**src/rtl/clk_div_pkg.sv**
```systemverilog
// clk_div_pkg: shared mode type and width helper for the clock divider
package clk_div_pkg;
  typedef enum logic {MODE_TOGGLE = 1'b0, MODE_PULSE = 1'b1} mode_t;
  function automatic int clog2(input int v);
    int r;
    r = 0;
    while ((1 << r) < v) r++;
    return r;
  endfunction
endpackage

```
**src/rtl/clk_div_chan.sv**
```systemverilog
// clk_div_chan: one divider channel with active/shadow config and boundary-only commit
module clk_div_chan
  import clk_div_pkg::*;
#(
  parameter int W           = 19,
  parameter int DEFAULT_DIV = 400000
) (
  input  logic         cin,
  input  logic         rst_n,
  input  logic         en,
  input  logic         sync,
  input  logic         wr,
  input  logic [W-1:0] wdiv,
  input  mode_t        wmode,
  output logic         pend,
  output logic         cout
);
  logic [W-1:0] cnt, div_a, div_s;
  mode_t mode_a, mode_s;
  logic idle, tc, commit;
  assign idle   = !en || div_a == '0;
  assign tc     = !idle && cnt == div_a - W'(1);
  assign commit = pend && (tc || idle || sync);
  // wr only arrives while pend is clear, so it never collides with commit
  always_ff @(posedge cin or negedge rst_n)
    if (!rst_n) begin
      cnt    <= '0;
      cout   <= 1'b0;
      pend   <= 1'b0;
      div_a  <= W'(DEFAULT_DIV);
      div_s  <= W'(DEFAULT_DIV);
      mode_a <= MODE_TOGGLE;
      mode_s <= MODE_TOGGLE;
    end else begin
      if (wr) begin
        div_s  <= wdiv;
        mode_s <= wmode;
      end
      pend <= wr ? 1'b1 : commit ? 1'b0 : pend;
      if (commit) begin
        div_a  <= div_s;
        mode_a <= mode_s;
      end
      cnt  <= (commit || sync || idle || tc) ? '0 : cnt + W'(1);
      cout <= (commit || sync || idle) ? 1'b0 :
              tc ? (mode_a == MODE_PULSE || !cout) : (mode_a == MODE_TOGGLE && cout);
    end
endmodule

```
**src/rtl/clk_div_multi.sv**
```systemverilog
// clk_div_multi: N-channel programmable clock divider with per-channel config handshake
module clk_div_multi
  import clk_div_pkg::*;
#(
  parameter int N           = 4,
  parameter int W           = 19,
  parameter int DEFAULT_DIV = 400000,
  localparam int CW         = clog2(N) > 0 ? clog2(N) : 1
) (
  input  logic          cin,
  input  logic          rst_n,
  input  logic [N-1:0]  en,
  input  logic          sync,
  input  logic          cfg_valid,
  output logic          cfg_ready,
  input  logic [CW-1:0] cfg_ch,
  input  logic [W-1:0]  cfg_div,
  input  logic          cfg_mode,
  output logic [N-1:0]  cout
);
  logic [N-1:0] sel, pend;
  // an out-of-range channel selects nothing, so it reads ready and is dropped
  assign cfg_ready = !(|(sel & pend));
  for (genvar i = 0; i < N; i++) begin : g_ch
    assign sel[i] = cfg_ch == CW'(i);
    clk_div_chan #(.W(W), .DEFAULT_DIV(DEFAULT_DIV)) u_ch (
      .cin   (cin),
      .rst_n (rst_n),
      .en    (en[i]),
      .sync  (sync),
      .wr    (cfg_valid && cfg_ready && sel[i]),
      .wdiv  (cfg_div),
      .wmode (mode_t'(cfg_mode)),
      .pend  (pend[i]),
      .cout  (cout[i])
    );
  end
endmodule

```
**config.mk**
```make
export PLATFORM = ihp-sg13g2
export DESIGN_NAME = clk_div_multi
export DESIGN_NICKNAME = d
export VERILOG_FILES = /design/src/rtl/clk_div_pkg.sv /design/src/rtl/clk_div_chan.sv /design/src/rtl/clk_div_multi.sv
export SDC_FILE = /design/constraint.sdc
export NUM_CORES = 1
export LEC_CHECK = 0
export BUFFER_PORTS_ARGS = -buffer_cell sg13g2_buf_2
export CAP_MARGIN = 20
export CORE_MARGIN = 25
export CORE_UTILIZATION = 40
export DETAILED_ROUTE_END_ITERATION = 10
export MAX_ROUTING_LAYER = Metal4
export PLACE_DENSITY = 0.61
export SLEW_MARGIN = 20
export SYNTH_ARGS = -nofsm -noshare
export SYNTH_HDL_FRONTEND = slang
export SYNTH_HIERARCHICAL = 1
export SYNTH_SLANG_ARGS = --single-unit
```
**constraint.sdc**
```tcl
create_clock -name cin -period 2.1 [get_ports cin]
set_clock_uncertainty 0.05 [all_clocks]
set_input_delay 0.42 -clock cin [delete_from_list [all_inputs] [get_ports cin]]
set_output_delay 0.42 -clock cin [all_outputs]
set_load 0.05 [all_outputs]
```
After elaboration in Yosys (flattened, before gate mapping)
Index checks and enable logic that the tools add are counted.
{"block": "totals", "ff_bits": 244, "inputBits": 30, "output_inout_bits": 5, "word_cells": 136}
{"block": "classes", "add_sub_neg": 8, "eq_ne": 7, "muxes": 20, "n_bitwise": 5, "n_reduce_logical": 68}
{"cell": "$add 19x1->19 const B", "count": 4}
{"cell": "$eq 19x19->1", "count": 4}
{"cell": "$logic_not 19->1", "count": 4}
{"cell": "$mux 19", "count": 4}
{"cell": "$sub 19x1->19 const B", "count": 4}
{"cell": "$logic_or 1x1->1", "count": 28}
{"cell": "$logic_and 1x1->1", "count": 17}
{"cell": "$mux 1", "count": 16}
{"cell": "$logic_not 1->1", "count": 13}
{"cell": "$reduce_bool 2->1", "count": 4}
{"cell": "$and 4x4->4", "count": 1}
{"cell": "$eq 2x2->1 const B", "count": 2}
{"cell": "$not 1->1", "count": 4}
{"cell": "$reduce_or 4->1", "count": 1}
{"cell": "$eq 2x1->1 const B", "count": 1}
{"cell": "$logic_not 2->1", "count": 1}

Longest topological paths before layout
{"block": "depth", "depth_word": 11, "ltp_mapped": 12, "mapped_depth_nobuf": 7}

Cells and area by module
Netlist, hierarchy kept.
{"module": "clk_div_chan", "instances": 4, "cells_each": 453, "area_each_um2": 7080.8, "seq_area_each_um2": 2988.3}
{"module": "clk_div_multi", "instances": 1, "cells_each": 9, "area_each_um2": 101.6, "seq_area_each_um2": 0.0}

Worst setup path before layout
Ideal clock, no wire load.
{"block": "synth_timing", "path_kind": "register to register", "startpoint": "register g_ch[0].u_ch.div_a[1]", "endpoint": "register g_ch[0].u_ch.pend", "setup_time_ns": 0.126, "t_arrival_ns": 1.460, "required_time_ns": 1.924, "setup_slack_ns": 0.463, "path_stages_with_launch": 12, "n_path_buf": 4, "period_less_slack_ns": 1.637, "path_cell_list": "dfrbpq_1 > buf_2 > or4_1 > buf_2 > nor4_2 > mux2_1 > a21oi_1 > nor4_2 > and3_1 > buf_2 > buf_4 > o21ai_1"}
{"block": "synth_via", "elab_chain_len": 8, "elab_cells_between_ends": 10, "cone_classes": "1 x add/sub; 1 x eq/ne; 8 x reduce/logical"}
{"item": "start, declared", "line": "clk_div_chan.sv:18", "source": "logic [W-1:0] cnt, div_a, div_s;"}
{"item": "start signal, assigned", "line": "clk_div_chan.sv:30", "source": "div_a <= W'(DEFAULT_DIV);"}
{"item": "start signal, assigned", "line": "clk_div_chan.sv:41", "source": "div_a <= div_s;"}
{"item": "parallel branches: the longest is 4 deep, another holds $sub 19x1->19"}
{"item": "$logic_or 1x1->1 * (2 in series)", "line": "clk_div_chan.sv:23", "source": "assign commit = pend && (tc || idle || sync);"}
{"item": "$logic_and 1x1->1 *", "line": "clk_div_chan.sv:23"}
{"item": "$reduce_bool 2->1 (no source line) *"}
{"item": "end signal, assigned", "line": "clk_div_chan.sv:39", "source": "pend <= wr ? 1'b1 : commit ? 1'b0 : pend;"}
{"item": "end, declared", "line": "clk_div_chan.sv:15", "source": "output logic pend,"}
Mark *: on every way between the ends.
A chain may end at the register's enable or synchronous reset.

Worst setup path after layout
{"block": "layout_timing", "startpoint": "register g_ch[0].u_ch.div_a[1]", "endpoint": "register g_ch[0].u_ch.div_a[17]"}
{"block": "layout_via", "elab_chain_len": 7, "elab_cells_between_ends": 9, "cone_classes": "1 x add/sub; 1 x eq/ne; 7 x reduce/logical"}
{"item": "parallel branches: the longest is 4 deep, another holds $sub 19x1->19"}
{"item": "$logic_or 1x1->1 * (2 in series)", "line": "clk_div_chan.sv:23"}
{"item": "$logic_and 1x1->1 *", "line": "clk_div_chan.sv:23"}
Marked as above.

==> flow_metrics.tcl <==
set metrics [dict create \
    yosys-top-cells-count "dfrbpq_1 (244), buf_1 (156), nand2_1 (137)" \
    drt_wl_total_mm 57.1 \
    timing.final.crit_share 0.929 \
    ios 35 \
    maxCapViolCount 0 \
    worst-setup-path-type "register to register" \
    slowest_stage "or4_1" \
    end_kind "register" \
    die_w_um 317 \
    ant_nets 0 \
    synth_ff_type "dfrbpq_1" \
    numCtsBuffers 40 \
    cts_tree "done" \
    cp-start-kind "register" \
    setup_slack_ns 0.150 \
    max_stage_delay_ns 0.32 \
    rows 70 \
    ff2ff_path_depth 10 \
    min_from "g_ch[2].u_ch/div_s[7]$_DFFE_PN1P_" \
    grt_pass1_vias 13700 \
    gp_congestion 0.558 \
    portBuffers 34 \
    post-place-ws_ns 0.0775 \
    dr.first_iter.drc_count 1024 \
    syn-cell-area_mm2 0.0284 \
    worstPathCellList "or4_1 -> nor2_2 -> and3_1 -> a21oi_1 -> a221oi_1 -> buf_2 -> buf_1 -> buf_1 -> a21o_1 -> nand3b_1" \
    min_period_ns 1.95 \
    remaining_drc_errors 0 \
    synth_fp_nets 1851 \
    fillerInstances 4191 \
    status "finished, final reports clean" \
    crit_top_cell "buf_1" \
    nets 1997 \
    die_area_mm2 0.100 \
    grt_pass1_wl_mm 90.0 \
    yosysSeqAreaShare 0.421 \
    diodes 0 \
    vias 13700 \
    yosysTopAreaCellShare 0.421 \
    post-synth-top-count-cell "dfrbpq_1" \
    antenna_found_initial 0 \
    worstReg2RegEnd "g_ch[0].u_ch/div_a[17]$_DFFE_PN1P_" \
    drt-vias-per-instance 6.94 \
    cts.sinks 244 \
    synth.ff_latch_count 244 \
    yosysWarnings 7 \
    yosys.area.top_type "dfrbpq_1" \
    required_ns 2.22 \
    worstPathArrival_ns 2.07 \
    vdd_ir_drop_max_mv 6.38 \
    reg2reg_slack_ns 0.15 \
    cts_buffer_depth 3 \
    drv_fanout 0 \
    drive_above_1_share 0.0676 \
    leakage_nw 2630 \
    track_usage 0.102 \
    grt_max_degree 9 \
    taps 0 \
    areaGrowthSynthToFinish_pct 8.95 \
    synth.distinct_cells 33 \
    synth_area_leaders "dfrbpq_1 (42%), nand3b_1 (5.0%), mux2_1 (4.6%)" \
    hold_buffers 0 \
    fmax_ghz 0.513 \
    hp-class "register to register" \
    synth_cells 1821 \
    powerDensity_mw_per_mm2 402 \
    clock_latency_ns 0.30 \
    timing.final.hold_violations 0 \
    worst_pin_slew_ns 0.369 \
    cp_max_fo 8 \
    wl_per_cell_um 29.1 \
    start_util 0.404 \
    die_y_um 317 \
    relSlewSlack 0.853 \
    h-tree-depth 3 \
    rr_startpoint "g_ch[0].u_ch/div_a[1]$_DFFE_PN0P_" \
    tns_ns 0 \
    coreArea_mm2 0.0704 \
    firstDrtPassIters 4 \
    grt_overflow_total 0 \
    cp_num_buf_inv 3 \
    maxSlewViolCount 0 \
    dp_hpwl_mm 43.6 \
    syn_area_per_cell_um2 15.6 \
    hold_path_depth 2 \
    cts-root-buf "buf_8" \
    hold_path_end "g_ch[2].u_ch/div_s[7]$_DFFE_PN1P_" \
    path_clk_slew_ns 0.02 \
    final-setup-viol-count 0 \
    critical-path-top-delay-family "simple AND/OR/NAND/NOR gates" \
]
-- layout by cell type, fill, tap and decap left out, types with 42 or more instances in the layout --
cell type,n
dfrbpq_1,244
nor3_1,124
buf_1,237
nor2_1,44
o21ai_1,124
a22oi_1,84
mux2_1,72
nand3_1,44
nand4_1,120
a21o_1,92
and2_1,96
xor2_1,56
xnor2_1,68
inv_1,42
buf_2,57
nand3b_1,112
nand2_1,137
-- per-layer routing --
layer   global-route usage  wire length (µm)  part of all wire  vias up
Metal1                   -                 -                 -     6973
Metal3               0.111             24200              0.42      318
Metal5                   -                 0                 0        -
Metal4             0.00150              1900             0.033        0
Metal2               0.191             31100              0.54     6361
-- worst max path at each step --
stage	from	to	slack, ns	depth (start not counted)
after floorplan	g_ch[0].u_ch/div_a[1]$_DFFE_PN0P_	g_ch[0].u_ch/pend$_DFFE_PN0P_	0.46	11
after global placement	g_ch[0].u_ch/div_a[1]$_DFFE_PN0P_	g_ch[0].u_ch/div_a[12]$_DFFE_PN1P_	0.11	10
after detailed placement	g_ch[0].u_ch/div_a[1]$_DFFE_PN0P_	g_ch[0].u_ch/div_a[3]$_DFFE_PN0P_	0.08	9
after CTS	g_ch[0].u_ch/div_a[1]$_DFFE_PN0P_	g_ch[0].u_ch/div_a[3]$_DFFE_PN0P_	0.07	9
after global routing	g_ch[2].u_ch/div_a[10]$_DFFE_PN0P_	g_ch[2].u_ch/div_a[15]$_DFFE_PN0P_	-0.004	10
final	g_ch[0].u_ch/div_a[1]$_DFFE_PN0P_	g_ch[0].u_ch/div_a[17]$_DFFE_PN1P_	0.15	10
-- power breakdown --
group / switching [W] / internal (W)
clock: 0.00138 / 0.00253
sequential: 0.000302 / 0.00683
combinational: 0.000745 / 0.000677
total: 0.00242 / 0.0100
-- per-stage QoR --
step | total power, W | utilization | instance area, µm² | hold WS, ns | cells
floorplan | 0.00811 | - | 28400 | 0.217 | 1821
global placement | 0.00854 | 0.415 | 29200 | 0.227 | 1915
detailed placement | 0.00859 | 0.415 | 29200 | 0.232 | 1915
CTS | 0.0125 | 0.439 | 30900 | 0.240 | 1957
global route | 0.0129 | 0.440 | 31000 | 0.254 | 1967
finish | 0.0125 | 0.440 | 31000 | 0.239 | 1967
-- flip-flops by register name (all words and copies together), names as in the netlist --
signal,flops
g_ch.u_ch/cnt,76
g_ch.u_ch/div_a,76
g_ch.u_ch/div_s,76
g_ch.u_ch/cout,4
g_ch.u_ch/mode_a,4
g_ch.u_ch/mode_s,4
g_ch.u_ch/pend,4
-- layout make-up --
| type | count | area [µm²] | share of cell area |
|---|---|---|---|
| Multi-Input combinational cell | 1335 | 14700 | 0.474 |
| Clock buffer | 41 | 1660 | 0.0537 |
| Inverter | 42 | 229 | 0.00738 |
| Timing Repair Buffer | 304 | 2450 | 0.0790 |
| Clock inverter | 1 | 10.9 | 0.000351 |
| Sequential cell | 244 | 12000 | 0.386 |
-- kinds of logic (layout without fill, tap and decap cells) --
family / Yosys count / after routing / share of synthesized area
xor gates and xnor gates: 124 / 124 / 0.0633
buffers and inverters: 242 / 388 / 0.0634
DFF: 244 / 244 / 0.421
AOI/OAI and AO/OA: 344 / 344 / 0.129
and+or+nand+nor: 794 / 794 / 0.276
muxes: 73 / 73 / 0.0473
-- timing repair --
item                       CTS  global route
setup endpoints to repair    0            67
setup buffers                0            10
gates resized for setup      0             6
-- worst reg2reg max path: stages (launching register included) --
cell      delay [ns]
dfrbpq_1        0.23
or4_1           0.32
nor2_2          0.14
and3_1          0.16
a21oi_1         0.07
a221oi_1        0.19
buf_2           0.17
buf_1           0.18
buf_1           0.14
a21o_1          0.12
nand3b_1        0.07
Note: power is estimated with default switching activity, not from simulation.
